$ cat src/rtl/fp16_pkg.sv
// Shared FP16 definitions: field widths, the canonical +0 encoding and the
// reduction controller state type.
package fp16_pkg;

  localparam int FP16_W     = 16;
  localparam int FP16_EXP_W = 5;
  localparam int FP16_MAN_W = 10;

  localparam logic [FP16_W-1:0] FP16_POS_ZERO = 16'h0000;

  typedef enum logic [2:0] {
    ST_IDLE,
    ST_LOAD,
    ST_ISSUE,
    ST_WAIT,
    ST_DONE
  } red_state_e;

endpackage

$ cat src/rtl/fp16_reduce_ctrl_if.sv
// Element stream, adder request/response and result signals of the reduction
// controller; master is the controller side, slave the surrounding system.
interface fp16_reduce_ctrl_if #(
  parameter int LEN_W = 7
);
  import fp16_pkg::*;

  logic                start;
  logic [LEN_W-1:0]    len;
  logic [FP16_W-1:0]   in_data;
  logic                in_valid;
  logic                in_ready;
  logic [FP16_W-1:0]   add_a;
  logic [FP16_W-1:0]   add_b;
  logic                add_valid;
  logic [FP16_W-1:0]   add_result;
  logic                add_complete;
  logic [FP16_W-1:0]   sum;
  logic                sum_valid;
  logic                busy;
  logic                err;

  modport master (
    input  start, len, in_data, in_valid, add_result, add_complete,
    output in_ready, add_a, add_b, add_valid, sum, sum_valid, busy, err
  );

  modport slave (
    output start, len, in_data, in_valid, add_result, add_complete,
    input  in_ready, add_a, add_b, add_valid, sum, sum_valid, busy, err
  );

endinterface

$ cat src/rtl/fp16_reduce_wdog.sv
// Adder-response watchdog: counts WAIT cycles and flags the TIMEOUT-th one.
module fp16_reduce_wdog #(
  parameter int TIMEOUT = 15
) (
  input  logic clk,
  input  logic rst,
  input  logic clear,
  input  logic run,
  output logic expired
);

  localparam int CNT_W = $clog2(TIMEOUT + 1);

  logic [CNT_W-1:0] cnt_q, cnt_d;

  assign expired = run && (cnt_q == CNT_W'(TIMEOUT - 1));

  always_comb begin
    cnt_d = cnt_q;
    if (clear) begin
      cnt_d = '0;
    end else if (run && !expired) begin
      cnt_d = cnt_q + 1'b1;
    end
  end

  always_ff @(posedge clk) begin
    if (rst) begin
      cnt_q <= '0;
    end else begin
      cnt_q <= cnt_d;
    end
  end

endmodule

$ cat src/rtl/fp16_reduce_ctrl.sv
// Sequences a length-prefixed FP16 stream through an external single-cycle adder.
// Define FP16_REDUCE_TIMEOUT_EN to abort a stalled adder wait and flag err.
module fp16_reduce_ctrl
  import fp16_pkg::*;
#(
  parameter int MAX_LEN = 64,
  parameter int LEN_W   = 7,
  parameter int TIMEOUT = 15
) (
  input logic                 clk,
  input logic                 rst,
  fp16_reduce_ctrl_if.master  bus
);

  if (((2 ** LEN_W) <= MAX_LEN) || (TIMEOUT < 1)) begin : g_param_err
    $error("fp16_reduce_ctrl: LEN_W too narrow for MAX_LEN or TIMEOUT < 1");
  end

  localparam logic [LEN_W-1:0] MAX_LEN_L = LEN_W'(MAX_LEN);

  red_state_e        state_q, state_d;
  logic [LEN_W-1:0]  len_q, len_d;
  logic [LEN_W-1:0]  count_q, count_d;
  logic [FP16_W-1:0] acc_q, acc_d;
  logic [FP16_W-1:0] b_q, b_d;
  logic [FP16_W-1:0] sum_q, sum_d;
  logic [LEN_W-1:0]  len_in;
  logic [LEN_W-1:0]  len_clamped;
  logic [LEN_W-1:0]  count_inc;
  logic              timeout;

  assign len_in      = bus.len;
  assign len_clamped = (len_in > MAX_LEN_L) ? MAX_LEN_L : len_in;
  assign count_inc   = count_q + 1'b1;

`ifdef FP16_REDUCE_TIMEOUT_EN
  logic err_q, err_d;

  fp16_reduce_wdog #(.TIMEOUT(TIMEOUT)) u_wdog (
    .clk     (clk),
    .rst     (rst),
    .clear   (state_q == ST_ISSUE),
    .run     (state_q == ST_WAIT),
    .expired (timeout)
  );

  always_comb begin
    err_d = err_q;
    if (state_q == ST_IDLE && bus.start) begin
      err_d = 1'b0;
    end else if (state_q == ST_WAIT && !bus.add_complete && timeout) begin
      err_d = 1'b1;
    end
  end

  always_ff @(posedge clk) begin
    if (rst) begin
      err_q <= 1'b0;
    end else begin
      err_q <= err_d;
    end
  end
`else
  assign timeout = 1'b0;
`endif

  always_ff @(posedge clk) begin
    if (rst) begin
      state_q <= ST_IDLE;
    end else begin
      state_q <= state_d;
    end
  end

  // A completion always wins over a same-cycle watchdog expiry.
  always_comb begin
    state_d = state_q;
    case (state_q)
      ST_IDLE:  if (bus.start) state_d = (len_clamped == '0) ? ST_DONE : ST_LOAD;
      ST_LOAD:  if (bus.in_valid) state_d = ST_ISSUE;
      ST_ISSUE: state_d = ST_WAIT;
      ST_WAIT: begin
        if (bus.add_complete) begin
          state_d = (count_inc == len_q) ? ST_DONE : ST_LOAD;
        end else if (timeout) begin
          state_d = ST_DONE;
        end
      end
      ST_DONE:  state_d = ST_IDLE;
      default:  state_d = ST_IDLE;
    endcase
  end

  always_comb begin
    bus.in_ready  = (state_q == ST_LOAD);
    bus.add_valid = (state_q == ST_ISSUE);
    bus.sum_valid = (state_q == ST_DONE);
    bus.busy      = (state_q != ST_IDLE);
    bus.add_a     = acc_q;
    bus.add_b     = b_q;
    bus.sum       = sum_q;
`ifdef FP16_REDUCE_TIMEOUT_EN
    bus.err       = err_q;
`else
    bus.err       = 1'b0;
`endif
  end

  // sum captures the accumulator value being committed on the edge into DONE.
  always_comb begin
    len_d   = len_q;
    count_d = count_q;
    acc_d   = acc_q;
    b_d     = b_q;
    sum_d   = sum_q;
    case (state_q)
      ST_IDLE: begin
        if (bus.start) begin
          len_d   = len_clamped;
          count_d = '0;
          acc_d   = FP16_POS_ZERO;
        end
      end
      ST_LOAD: begin
        if (bus.in_valid) b_d = bus.in_data;
      end
      ST_WAIT: begin
        if (bus.add_complete) begin
          acc_d   = bus.add_result;
          count_d = count_inc;
        end
      end
      default: ;
    endcase
    if (state_d == ST_DONE && state_q != ST_DONE) begin
      sum_d = acc_d;
    end
  end

  always_ff @(posedge clk) begin
    if (rst) begin
      len_q   <= '0;
      count_q <= '0;
      acc_q   <= FP16_POS_ZERO;
      b_q     <= '0;
      sum_q   <= '0;
    end else begin
      len_q   <= len_d;
      count_q <= count_d;
      acc_q   <= acc_d;
      b_q     <= b_d;
      sum_q   <= sum_d;
    end
  end

endmodule

$ cat src/flat_wrapper.sv
// flat-port wrapper written by rule: the top's interface ports become plain ports
module fp16_reduce_ctrl_flat import fp16_pkg::*;
#(
  parameter int MAX_LEN = 64,
  parameter int LEN_W   = 7,
  parameter int TIMEOUT = 15
)
  (clk, rst, bus_start, bus_len, bus_in_data, bus_in_valid, bus_add_result, bus_add_complete, bus_in_ready, bus_add_a, bus_add_b, bus_add_valid, bus_sum, bus_sum_valid, bus_busy, bus_err);
  fp16_reduce_ctrl_if #(.LEN_W(LEN_W)) bus_i ();
  input logic clk;
  input logic rst;
  input wire logic [$bits(bus_i.start)-1:0] bus_start;
  input wire logic [$bits(bus_i.len)-1:0] bus_len;
  input wire logic [$bits(bus_i.in_data)-1:0] bus_in_data;
  input wire logic [$bits(bus_i.in_valid)-1:0] bus_in_valid;
  input wire logic [$bits(bus_i.add_result)-1:0] bus_add_result;
  input wire logic [$bits(bus_i.add_complete)-1:0] bus_add_complete;
  output wire logic [$bits(bus_i.in_ready)-1:0] bus_in_ready;
  output wire logic [$bits(bus_i.add_a)-1:0] bus_add_a;
  output wire logic [$bits(bus_i.add_b)-1:0] bus_add_b;
  output wire logic [$bits(bus_i.add_valid)-1:0] bus_add_valid;
  output wire logic [$bits(bus_i.sum)-1:0] bus_sum;
  output wire logic [$bits(bus_i.sum_valid)-1:0] bus_sum_valid;
  output wire logic [$bits(bus_i.busy)-1:0] bus_busy;
  output wire logic [$bits(bus_i.err)-1:0] bus_err;
  assign bus_i.start = bus_start;
  assign bus_i.len = bus_len;
  assign bus_i.in_data = bus_in_data;
  assign bus_i.in_valid = bus_in_valid;
  assign bus_i.add_result = bus_add_result;
  assign bus_i.add_complete = bus_add_complete;
  assign bus_in_ready = bus_i.in_ready;
  assign bus_add_a = bus_i.add_a;
  assign bus_add_b = bus_i.add_b;
  assign bus_add_valid = bus_i.add_valid;
  assign bus_sum = bus_i.sum;
  assign bus_sum_valid = bus_i.sum_valid;
  assign bus_busy = bus_i.busy;
  assign bus_err = bus_i.err;
  fp16_reduce_ctrl #(.MAX_LEN(MAX_LEN), .LEN_W(LEN_W), .TIMEOUT(TIMEOUT)) u_core (.clk(clk), .rst(rst), .bus(bus_i));
endmodule
$ cat config.mk
export PLATFORM = asap7
export DESIGN_NAME = fp16_reduce_ctrl_flat
export DESIGN_NICKNAME = d
export VERILOG_FILES = /design/src/rtl/fp16_pkg.sv /design/src/rtl/fp16_reduce_ctrl_if.sv /design/src/rtl/fp16_reduce_wdog.sv /design/src/rtl/fp16_reduce_ctrl.sv /design/src/flat_wrapper.sv
export SDC_FILE = /design/constraint.sdc
export NUM_CORES = 1
export LEC_CHECK = 0
export BUFFER_PORTS_ARGS = -buffer_cell BUFx2_ASAP7_75t_R
export CAP_MARGIN = 0
export CELL_PAD_IN_SITES_DETAIL_PLACEMENT = 1
export CELL_PAD_IN_SITES_GLOBAL_PLACEMENT = 2
export CORE_UTILIZATION = 36
export CORNER = BC
export CTS_CLUSTER_SIZE = 28
export DETAILED_ROUTE_END_ITERATION = 8
export PLACE_DENSITY = 0.86
export SETUP_SLACK_MARGIN = 15.0
export SLEW_MARGIN = 15
export SYNTH_ARGS = -nofsm -noshare
export SYNTH_HDL_FRONTEND = slang
export SYNTH_SLANG_ARGS = --single-unit
export TNS_END_PERCENT = 10
$ cat constraint.sdc
# times in ps, capacitances in fF
create_clock -name clk -period 430 [get_ports clk]
set_input_delay 86 -clock clk [delete_from_list [all_inputs] [get_ports clk]]
set_output_delay 86 -clock clk [all_outputs]
set_load 0.5 [all_outputs]
# Word level (Yosys, flattened, before mapping)
# Index checks and enable logic that the tools add are counted.
# classes
add_sub_neg	1
multipliers	0
order_cmp	1
n_eq_ne	9
div_mod_pow	0
reduce_logical	8
n_shift	0
mux	13
bitwise	0
# op_table
cell	count
16-bit 2-to-1 mux	2
16-bit case mux with 2 select lines	1
7-bit 2-to-1 mux	3
3-bit 2-to-1 mux	5
7-bit case mux with 2 select lines	1
3-bit case mux with 4 select lines	1
7-bit by 1-bit adder with 7-bit output, second input constant	1
7-bit equality test	1
7-bit > comparator, second input constant	1
7-bit zero test	1
3-bit by 2-bit equality test with 1-bit output, second input constant	2
3-bit equality test, second input constant	2
2-bit inequality test, second input constant	2
2-bit AND reduction	2
3-bit by 1-bit equality test with 1-bit output, second input constant	1
3-bit zero test	1
3-bit inequality test, second input constant	1
3-bit AND reduction	1
3-bit nonzero test	1
2-bit nonzero test	1
1-bit logical AND	1
# word_totals
in_bits	44
out_inout_bits	53
ram_bits	0
romBits	0
latch_bits	0
reg_bits	65
wordCells	38
memories	0

# Longest topological paths before layout
# Gate-level depths: netlist of run 1.
# logic_depth
ltp_word	8
ltp_mapped	10
depth_no_buf	6

# Least setup slack after synthesis of run 1
# OpenSTA, ideal clock, no wires.
# synth_path
path_kind	reg2reg
from	register u_core.count_q[1]
to	register u_core.sum_q[0] (netlist: u_core.bus.sum[0])
stages_incl_launch_ff	10
synth_period_minus_slack_ps	258.8
n_path_buf	3
required_ps	415.0
arrival_time_ps	243.8
setup_slack_ps	171.2
path_cell_list	DFFHQNx1 > OR5x1 > BUFx6f > AND3x1 > OR4x1 > OR5x1 > BUFx6f > OAI21x1 > BUFx6f > AO21x2
# synth_via
elab_chain_len	7
# synth_rtl
element	line	source
from (decl)	fp16_reduce_ctrl.sv:23	logic [LEN_W-1:0] count_q, count_d;
from (signal assigned)	fp16_reduce_ctrl.sv:149	count_q <= count_d;
7-bit by 1-bit adder with 7-bit output	fp16_reduce_ctrl.sv:34	assign count_inc = count_q + 1'b1;
7-bit equality test	fp16_reduce_ctrl.sv:84	state_d = (count_inc == len_q) ? ST_DONE : ST_LOAD;
3-bit 2-to-1 mux	fp16_reduce_ctrl.sv:84	
3-bit 2-to-1 mux	fp16_reduce_ctrl.sv:83	if (bus.add_complete) begin
3-bit case mux with 4 select lines	fp16_reduce_ctrl.sv:78	case (state_q)
3-bit equality test	fp16_reduce_ctrl.sv:135	if (state_d == ST_DONE && state_q != ST_DONE) begin
1-bit logical AND	fp16_reduce_ctrl.sv:135	
to (signal assigned)	fp16_reduce_ctrl.sv:152	sum_q <= sum_d;
to (decl)	fp16_reduce_ctrl.sv:26	logic [FP16_W-1:0] sum_q, sum_d;
# No other way between the ends.
# A chain may end at the register's enable or synchronous reset.

# Worst setup path in the final report of run 1
# layout_path
from	register u_core.count_q[1]
to	register u_core.sum_q[8] (netlist: u_core.bus.sum[8])
# Same word-level chain as after synthesis.

==> metrics.md, run 1 <==
| Metric | Value |
|---|---|
| Nets@finish | 503 |
| Pre-antenna DRT Iters | 2 |
| CP endpoint kind | register |
| Routability Congestion | ~0.53 |
| Crit path kind | reg2reg |
| CTS clk-pin slew, worst paths | 16 ps |
| # diodes | 0 |
| H-tree levels | 3 |
| Starting density of the core | 0.371 |
| Share of the synthesized area in the top cell type | 0.409 |
| Later-pin clock latency in the skew report | 46 ps |
| Yosys reg bits | 65 |
| Critical Path Start Type | register |
| IO Pins | 97 |
| Largest area contributor in the netlist | DFFHQNx1 |
| Critical Path Sink | u_core.bus.sum[8] |
| Ys Warns | 1 |
| Via count | approximately 3,500 |
| Highest-delay cell along the critical path | OR5x1 |
| Crit-path max cell delay | around 63 ps |
| Fmax | about 3200 MHz |
| Site row count | a little over 40 |
| Reg2reg setup slack | approximately 120 ps |
| Setup Viol. Count Final | 0 |
| Via/cell ratio | around 6.4 |
| Finished Layout Cells | roughly 550 |
| Share of layout cells above drive strength 1 | 0.438 |
| Cell seen most often among critical-path stages | OR5x1 |
| # placed instances | 530 |
| Core area | about 120 um^2 |
| Largest net degree at the start of global routing | 25 |
| Design Area, Final | 55.5 um^2 |
| Fin Clk Skew | ~2.8 ps |
| Routed Wire Length | 1030 um |
| Chip Width | about 13 um |
| Worst Setup SP | u_core.count_q[1] |
| Gr ovfl total | 0 |
| Reg2Reg Launch Point | u_core.count_q[1] |
| Post-DP HPWL | around 750 um |
| Gr usage total | 0.0709 |
| Reg2Reg Depth | 6 |
| CTS tree | built |
| CP required | 469 ps |
| Slew @ Worst Pin | between 150 and 200 ps |
| Final min period | around 300 ps |
| Hold Path Depth | 2 |
| Reg2reg end | u_core.bus.sum[8] |
| P&R area growth vs syn | 19.9% |
| Max FO, Critical Path | 18 |
| Root Buffer Master | BUFx4 |
| Post-CTS Setup Inserts | 0 |
| Crit share post-route | 0.719 |
| Syn_nets | around 420 |
| Seq/Total Area, Yosys | 0.409 |
| Num CTS Buffers | 9 |
| Endpoints failing hold | 0 |
| Setup TNS | 0 ps |
| Status | complete, no violations |
| Syn avg cell area | 0.123 um^2 |
| RSZ-0062 raised after global routing | false |
| CP arrival | 348 ps |
| Syn Inst Count | between 300 and 400 |
| WL/cell | 1.88 um |
| Die height | 13.3 um |
| Leakage power of the design | around 35 nW |
| Post-Syn Area | around 46 um^2 |
| DRT antenna net count | 0 |
| Residual DRC | 0 |
| Slew Viols, Final | 0 |
| Port Buf Inserts | 95 |
| Clock buffer depth | 2 |
| Vias in the first global route | 3,489 |
| Number of DRC markers in iteration 0 | 69 |
| Clock Sinks | 65 |
| Cts repair resizes | 0 |
| Critical-path cell list | OR5x1, AND3x1, OR4x1, OR5x1, OAI21x1, AO21x2 |
| Yosys cell types | 26 |
| Cts hold-fix bufs | 0 |
| Placed cell area | between 50 and 60 um^2 |
| Max-slew headroom | 0.421 |
| First-pass GRT wire length | 1640 um |
| Number of max-cap violations | 0 |
| Power Density | roughly 9100 mW/mm^2 |
| Largest cells by area after synthesis | DFFHQNx1 (41%), OA211x2 (8.6%), NOR2x1 (7.7%), OA21x2 (5.9%), AND3x1 (5.9%) |
| Peak supply drop | approximately 3.1 mV |
| Worst hold path class | reg2reg |
| Die ar. | ~180 um^2 |
worst max-delay path, delay by kind of cell (launching register included):
| family | cells | cell delay [ps] |
|---|---|---|
| simple gates | 4 | 167 |
| compound gates | 2 | 76 |
| flops | 1 | 54 |
registers in the layout, summed over array words and instances (netlist names):
name,cells
u_core.count_q,7
u_core.bus.sum,16
u_core.state_q,3
u_core.len_q,7
u_core.bus.add_b,16
u_core.bus.add_a,16
logic make-up after synthesis:
| logic type | after synthesis | synth area share |
|---|---|---|
| simple gates | 107 | 0.210 |
| compound gates | 106 | 0.240 |
| buf+inv | 89 | 0.109 |
| flops | 65 | 0.409 |
| xor+xnor | 9 | 0.0312 |
| other cells | 1 | 0.000944 |
how the worst min path moves through the flow:
stage,start,end,slack (ps)
floorplan,u_core.count_q[4],u_core.count_q[4],51
global route,bus_in_data[10],u_core.bus.add_b[10],54
CTS,u_core.count_q[4],u_core.count_q[4],54
global placement,u_core.count_q[4],u_core.count_q[4],53
finish,u_core.count_q[4],u_core.count_q[4],54
detailed placement,u_core.count_q[6],u_core.count_q[6],54
Yosys cell counts:
cell type / n
XNOR2x2: 8
AND2x2: 6
NOR3x1: 3
NOR2x1: 41
AND3x1: 31
OR5x1: 2
NAND2x1: 13
TIELOx1: 1
OR4x1: 5
OA21x2: 27
OR2x2: 2
OAI21x1: 2
INVx1: 62
AO21x1: 26
DFFHQNx1: 65
OA22x2: 1
BUFx3: 1
XOR2x2: 1
OR3x1: 4
AOI21x1: 4
AO221x1: 1
AO21x2: 10
AO32x1: 1
OA211x2: 34
BUFx2: 21
BUFx6f: 5
metal layers:
layer	GRT usage	wire length, um
M7	0	0
M6	0	0
M5	0.0239	43
M4	0.0347	87
M3	0.130	439
M2	0.161	454
cell usage in the layout, fill, tap and decap left out, drive strengths merged, types with 3 or more instances in the layout:
| cell type | synthesis | routed |
|---|---|---|
| OA21 | 27 | 27 |
| OR4 | 5 | 5 |
| NOR2 | 41 | 41 |
| AND2 | 6 | 6 |
| OA211 | 34 | 34 |
| NOR3 | 3 | 3 |
| AO21 | 36 | 36 |
| INV | 62 | 64 |
| AOI21 | 4 | 4 |
| AND3 | 31 | 31 |
| XNOR2 | 8 | 8 |
| DFFHQN | 65 | 65 |
| BUF | 27 | 112 |
| OR3 | 4 | 4 |
| NAND2 | 13 | 13 |
metrics by stage:
| step | setup slack [ps] | util | hold slack [ps] | power, mW |
|---|---|---|---|---|
| finish | 121 | 0.445 | 54.0 | 0.507 |
| global route | 109 | 0.445 | 54.1 | 0.519 |
| CTS | 121 | 0.445 | 54.3 | 0.510 |
| detailed placement | 117 | 0.429 | 53.6 | 0.323 |
| global placement | 124 | 0.429 | 52.7 | 0.322 |
| floorplan | 171 | - | 50.7 | 0.305 |
final cells by class:
type / instances / area, um^2
well taps: 82 / 2.39
multi-input cells: 222 / 22.3
flip-flops and latches: 65 / 19.0
tie cells: 1 / 0.0437
inverters: 62 / 2.71
fillers: 862 / 69.4
clock buffers: 14 / 1.76
repair buffers: 98 / 7.19
clock inverters: 2 / 0.204
report_power, final:
group | leakage [nW] | internal (mW) | total, mW | switching [mW]
clock network | 1.62 | 0.106 | 0.193 | 0.0872
registers | 10.7 | 0.239 | 0.243 | 0.00400
logic | 23.2 | 0.0346 | 0.0710 | 0.0364
Power figures use the tool's default switching activity.
==> run 2: changes to the inputs <==
--- a/config.mk
+++ b/config.mk
@@ -9,11 +9,11 @@
 export CAP_MARGIN = 0
 export CELL_PAD_IN_SITES_DETAIL_PLACEMENT = 1
 export CELL_PAD_IN_SITES_GLOBAL_PLACEMENT = 2
-export CORE_UTILIZATION = 36
+export CORE_UTILIZATION = 30
 export CORNER = BC
 export CTS_CLUSTER_SIZE = 28
 export DETAILED_ROUTE_END_ITERATION = 8
-export PLACE_DENSITY = 0.86
+export PLACE_DENSITY = 0.77
 export SETUP_SLACK_MARGIN = 15.0
 export SLEW_MARGIN = 15
 export SYNTH_ARGS = -nofsm -noshare
==> constraint.sdc (replaced) <==
# times in ps, capacitances in fF
create_clock -name clk -period 280 [get_ports clk]
set_input_delay 56 -clock clk [delete_from_list [all_inputs] [get_ports clk]]
set_output_delay 56 -clock clk [all_outputs]
set_load 0.5 [all_outputs]
==> run 2 against run 1 <==
Sequential power is 53% higher; clock power is 55% higher; die area rose by 17%; largest cell class unchanged; final cell count is 2.9% higher; power grew 55%; setup slack worse by 98 ps; largest power group unchanged; critical path type unchanged; clock skew increased by 0.39 ps; sequential share of layout area fell by 0.71 points.
==> metrics.md, run 2 (synthesized netlist as in run 1, its figures left out) <==
| Metric | Value |
|---|---|
| Num CTS Buffers | 9 (unchanged) |
| Worst Path Buf+Inv | 0 (unchanged) |
| Fill count | 969 (+12%) |
| Post-CTS Setup Inserts | 0 (unchanged) |
| Reg2Reg Launch Point | u_core.count_q[4] |
| Setup TNS | 0 ps (unchanged) |
| Vias in the first global route | 3,486 (-0.086%) |
| Cell seen most often among critical-path stages | OR5x1 |
| Die height | 14.4 um (+8.1%) |
| Routed Wire Length | 1090 um (+5.9%) |
| RSZ-0062 raised after global routing | false |
| CP Depth | 6 (unchanged) |
| Via count | 3,480 (+0.23%) |
| Commonest non-fill, non-tap cell in the layout | BUFx2 |
| CTS clk-pin slew, worst paths | 19 ps (+3 ps) |
| Final min period | 257 ps (-52.0 ps) |
| Slew Viols, Final | 0 (unchanged) |
| Die ar. | 208 um^2 (+17%) |
| H-tree levels | 3 (unchanged) |
| Peak supply drop | 3.01 mV (-4.2%) |
| Setup Viol. Count Final | 0 (unchanged) |
| CP required | 320 ps (-149 ps) |
| First-pass GRT wire length | 1730 um (+5.7%) |
| Endpoints failing hold | 0 (unchanged) |
| Critical-path cell list | OR5x1, AND3x1, OR4x1, OR5x1, OAI21x1, AO21x2 |
| Reg2Reg Depth | 6 (unchanged) |
| Routed wl M4 | 90 um (+3.4%) |
| Worst hold path class | in2reg |
| Number of max-cap violations | 0 (unchanged) |
| Sequential cell area | 19.0 um^2 (unchanged) |
| Gr ovfl total | 0 (unchanged) |
| Reg2reg setup slack | 23 ps (-98 ps) |
| M3 routed WL | 472 um (+7.5%) |
| Crit share post-route | 0.918 (+0.199) |
| Nets@finish | 511 (+1.6%) |
| Critical Path Sink | u_core.bus.sum[0] |
| Cts hold-fix bufs | 0 (unchanged) |
| Port Buf Inserts | 95 (unchanged) |
| Starting density of the core | 0.308 (-0.0625) |
| Chip Width | 14.4 um (+8.1%) |
| Area of the multi-input gates | 22.3 um^2 (unchanged) |
| WL/cell | 1.93 um (+2.8%) |
| Residual DRC | 0 (unchanged) |
| Cts repair resizes | 0 (unchanged) |
| Max-slew headroom | 0.730 (+0.309) |
| Clock buffer depth | 2 (unchanged) |
| Critical Path Start Type | register |
| Gr usage total | 0.0652 (-0.00576) |
| Worst path top cell family by delay | simple AND/OR/NAND/NOR gates |
| M2 WL | 474 um (+4.4%) |
| Max FO, Critical Path | 16 (-2) |
| WHS | 26.3 ps (-27.7 ps) |
| Status | complete, no violations |
| CP arrival | 297 ps (-51 ps) |
| # diodes | 0 (unchanged) |
| Largest net degree at the start of global routing | 25 (unchanged) |
| Share of layout cells above drive strength 1 | 0.449 (+0.0117) |
| Later-pin clock latency in the skew report | 48 ps (about the same) |
| Leakage power of the design | 36.5 nW (+3.0%) |
| Fmax | 3890 MHz (+20%) |
| Slew @ Worst Pin | 86.4 ps (-98.8 ps) |
| CTS tree | built |
| P&R area growth vs syn | 22.4% |
| Power Density | 13,800 mW/mm^2 (+51%) |
| Clock Sinks | 65 (unchanged) |
| DRT antenna net count | 0 (unchanged) |
| Post-DP HPWL | 798 um (+6.6%) |
| Number of DRC markers in iteration 0 | 95 (+38%) |
| Crit path kind | reg2reg |
| Site row count | 45 (+9.8%) |
| Highest-delay cell along the critical path | OR5x1 |
| Via/cell ratio | 6.19 (-2.6%) |
| Pre-antenna DRT Iters | 2 (unchanged) |
| Most used cells in the layout excluding fill and tap cells | BUFx2 (95), DFFHQNx1 (65), INVx1 (61) |
| Fin Clk Skew | 3.21 ps (+0.388 ps) |
| IO Pins | 97 (unchanged) |
| Worst Setup SP | u_core.count_q[4] |
| CP endpoint kind | register |
| Routability Congestion | 0.530 (-0.26%) |
| Root Buffer Master | BUFx4 |
| Core area | 150 um^2 (+20%) |
| Reg2reg end | u_core.bus.sum[0] |
| Crit-path max cell delay | 52 ps (-10 ps) |
==> run 2: metal layers <==
metal / up-vias / track usage / part of all wire
M6: 0 / 0 / 0
M1: 1422 / - / -
M5: 0 / 0.0285 / 0.043
M7: - / 0 / 0
M2: 1839 / 0.147 / 0.44
M3: 167 / 0.114 / 0.44
M4: 52 / 0.0319 / 0.083
==> run 2: through the flow <==
step	setup slack, ps	std cells	total power, mW	cell area (um^2)	util
2_1_floorplan	21.2	377	0.468	46.3	-
3_3_place_gp	22.6	546	0.498	54.5	0.363
3_5_place_dp	16.8	546	0.499	54.5	0.363
4_1_cts	19.0	562	0.790	56.7	0.377
5_1_grt	15.1	562	0.806	56.7	0.377
6_report	23.1	562	0.784	56.7	0.377
==> run 2: area by class of cell <==
class / instances / share of cell area
multi-input combinational: 222 / 0.393
sequential: 65 / 0.334
timing repair buffer: 106 / 0.139
inverter: 62 / 0.0481
tap: 90 / 0.0463
clock buffer: 11 / 0.0260
clock inverter: 5 / 0.0129
tie: 1 / 0.000771
==> run 2: power breakdown <==
group / leakage (nW) / internal, mW / total [mW] / switching [mW]
Combinational: 24.2 / 0.0551 / 0.112 / 0.0573
Sequential: 10.7 / 0.366 / 0.372 / 0.00601
Clock: 1.65 / 0.147 / 0.300 / 0.152
Total: 36.5 / 0.568 / 0.784 / 0.216
==> run 2: worst min-delay path by stage <==
stage | startpoint | to | cells after the start
2_1_floorplan | u_core.count_q[4] | u_core.count_q[4] | 2
3_3_place_gp | u_core.count_q[4] | u_core.count_q[4] | 2
3_5_place_dp | u_core.count_q[4] | u_core.count_q[4] | 2
4_1_cts | rst | u_core.count_q[2] | 2
5_1_grt | bus_in_data[9] | u_core.bus.add_b[9] | 2
6_report | bus_in_data[10] | u_core.bus.add_b[10] | 2
==> run 3: changes to the inputs <==
--- a/config.mk
+++ b/config.mk
@@ -13,7 +13,7 @@
 export CORNER = BC
 export CTS_CLUSTER_SIZE = 28
 export DETAILED_ROUTE_END_ITERATION = 8
-export PLACE_DENSITY = 0.77
+export PLACE_DENSITY_LB_ADDON = 0.1
 export SETUP_SLACK_MARGIN = 15.0
 export SLEW_MARGIN = 15
 export SYNTH_ARGS = -nofsm -noshare
==> run 3 against run 2 <==
Final cell count up 0.36%; count of clock-buffer cells in the layout up 5; sequential power about the same; combinational power about the same; non-clock buffer count up 2; flip-flop and latch count unchanged; sequential share of layout area about the same; die area unchanged; critical endpoint is now u_core.bus.sum[3].
==> metrics.md, run 3 (synthesized netlist as in run 1, its figures left out) <==
| Metric | Value |
|---|---|
| Starting density of the core | 0.308 (unchanged) |
| Largest net degree at the start of global routing | 46 (+84%) |
| Critical Path Start Type | register |
| Share of layout cells above drive strength 1 | 0.451 (+0.00232) |
| Number of DRC markers in iteration 0 | 59 (-38%) |
| Gr ovfl total | 0 (unchanged) |
| Pre-antenna DRT Iters | 3 (+1) |
| # placed instances | 547 (+0.18%) |
| Clock Sinks | 65 (unchanged) |
| Max FO, Critical Path | 17 (+1) |
| Endpoint, Worst Hold | u_core.bus.add_b[5] |
| Vias in the first global route | 3,531 (+1.3%) |
| Crit share post-route | 0.919 (+0.00169) |
| Fmax | 3890 MHz (-0.18%) |
| Post-DP HPWL | 794 um (-0.49%) |
| Hold Startpoint | bus_in_data[5] |
| Finished Layout Cells | 564 (+0.36%) |
| DRT antenna net count | 0 (unchanged) |
| Routability Congestion | 0.530 (about the same) |
| Core area | 150 um^2 (unchanged) |
| Most used cells in the layout excluding fill and tap cells | BUFx2 (96), DFFHQNx1 (65), INVx1 (62) |
| Highest-delay cell along the critical path | OR5x2 |
| Worst Path Buf+Inv | 1 (+1) |
| Endpoints failing hold | 0 (unchanged) |
| Port Buf Inserts | 95 (unchanged) |
| Slew @ Worst Pin | 91.8 ps (+5.42 ps) |
| Crit-path max cell delay | 52 ps (about the same) |
| Die height | 14.4 um (unchanged) |
| Reg2reg end | u_core.bus.sum[3] |
| Final min period | 257 ps (+0.473 ps) |
| WL/cell | 2.00 um (+3.4%) |
| Critical-path cell list | OR5x2, AND3x1, OR4x1, OR5x1, BUFx3, OA211x2, AO21x2 |
| P&R area growth vs syn | 22.3% (about the same) |
| Worst hold path class | in2reg |
| Crit path kind | reg2reg |
| Status | complete, no violations |
| Max-slew headroom | 0.713 (-0.0169) |
| Power Density | 13,700 mW/mm^2 (-1.1%) |
| Die ar. | 208 um^2 (unchanged) |
| CP arrival | 301 ps (+4 ps) |
| Num CTS Buffers | 9 (unchanged) |
| CP Depth | 7 (+1) |
| Gr usage total | 0.0678 (+0.00264) |
| Root Buffer Master | BUFx4 |
| First-pass GRT wire length | 1770 um (+2.4%) |
| Leakage power of the design | 36.8 nW (+0.67%) |
| CTS tree | built |
| Cts hold-fix bufs | 0 (unchanged) |
| Site row count | 45 (unchanged) |
| Via/cell ratio | 6.23 (+0.68%) |
| Nets@finish | 513 (+0.39%) |
| RSZ-0062 raised after global routing | false |
| Reg2reg setup slack | 23 ps (about the same) |
| Reg2Reg Depth | 7 (+1) |
| Commonest non-fill, non-tap cell in the layout | BUFx2 |
| Pre-CTS WS | 17.0 ps (+0.240 ps) |
| CTS clk-pin slew, worst paths | 16 ps (-3 ps) |
| Via count | 3,516 (+1.0%) |
| CP required | 324 ps (+4 ps) |
| Setup TNS | 0 ps (unchanged) |
| Residual DRC | 0 (unchanged) |
| Slew Viols, Final | 0 (unchanged) |
| Later-pin clock latency in the skew report | 46 ps (-2 ps) |
| Routed Wire Length | 1130 um (+3.8%) |
| Total power | 775 uW (-1.2%) |
| Peak supply drop | 2.67 mV (-11%) |
| Chip Width | 14.4 um (unchanged) |
| Setup Viol. Count Final | 0 (unchanged) |
| Number of max-cap violations | 0 (unchanged) |
| Hold Path Depth | 2 (unchanged) |
| Fin Clk Skew | 2.99 ps (-0.228 ps) |
| Clock buffer depth | 2 (unchanged) |
| CP endpoint kind | register |
| IO Pins | 97 (unchanged) |
| H-tree levels | 3 (unchanged) |
| Worst path top cell family by delay | simple AND/OR/NAND/NOR gates |
| # diodes | 0 (unchanged) |
| Worst Slack Setup Final | 22.6 ps (-0.473 ps) |
| Reg2Reg Launch Point | u_core.count_q[4] |
[run 3: repair_timing]
action / in CTS / in global routing
setup buffers: 0 / 1
setup endpoints to repair: 0 / 10
resized for setup: 0 / 1
[run 3: through the flow]
step / area (um^2) / utilization / hold WS (ps)
2_1_floorplan: 46.3 / - / 50.7
3_3_place_gp: 54.6 / 0.363 / 52.3
3_5_place_dp: 54.6 / 0.363 / 54.0
4_1_cts: 56.5 / 0.376 / 26.6
5_1_grt: 56.7 / 0.377 / 24.7
6_report: 56.7 / 0.377 / 28.7
[run 3: power breakdown]
part | switching (mW) | leakage [nW] | internal [mW]
Sequential | 0.00588 | 10.7 | 0.367
Combinational | 0.0582 | 24.6 | 0.0554
Clock | 0.125 | 1.53 | 0.163
[run 3: worst reg2reg max path: stages, from the launching register on]
cell and delay, ps:
DFFHQNx1 45, OR5x2 52, AND3x1 20, OR4x1 31, OR5x1 33, BUFx3 26, OA211x2 29, AO21x2 18
[run 3: final cells by class]
class	instances	area, um^2
fill	971	93.6
multi-input combinational	222	22.3
sequential	65	19.0
timing repair buffer	108	8.12
inverter	62	2.71
tap	90	2.62
clock buffer	16	1.92
tie	1	0.0437
[run 3: how the worst max path moves through the flow]
stage | start | end | slack [ps]
global placement | u_core.count_q[4] | u_core.bus.sum[1] | 23
detailed placement | u_core.count_q[4] | u_core.bus.sum[3] | 17
global route | u_core.count_q[4] | u_core.bus.sum[3] | 16
finish | u_core.count_q[4] | u_core.bus.sum[3] | 23
floorplan | u_core.count_q[1] | u_core.bus.sum[0] | 21
CTS | u_core.count_q[4] | u_core.bus.sum[0] | 22
[run 3: routing by layer]
layer  vias to the layer above  GRT usage  routed length, um
M3                         154      0.118                474
M4                          54     0.0268                 85
M5                           0     0.0336                 55
M2                        1882      0.157                510
M7                           -          0                  0
M1                        1426          -                  -
M6                           0          0                  0
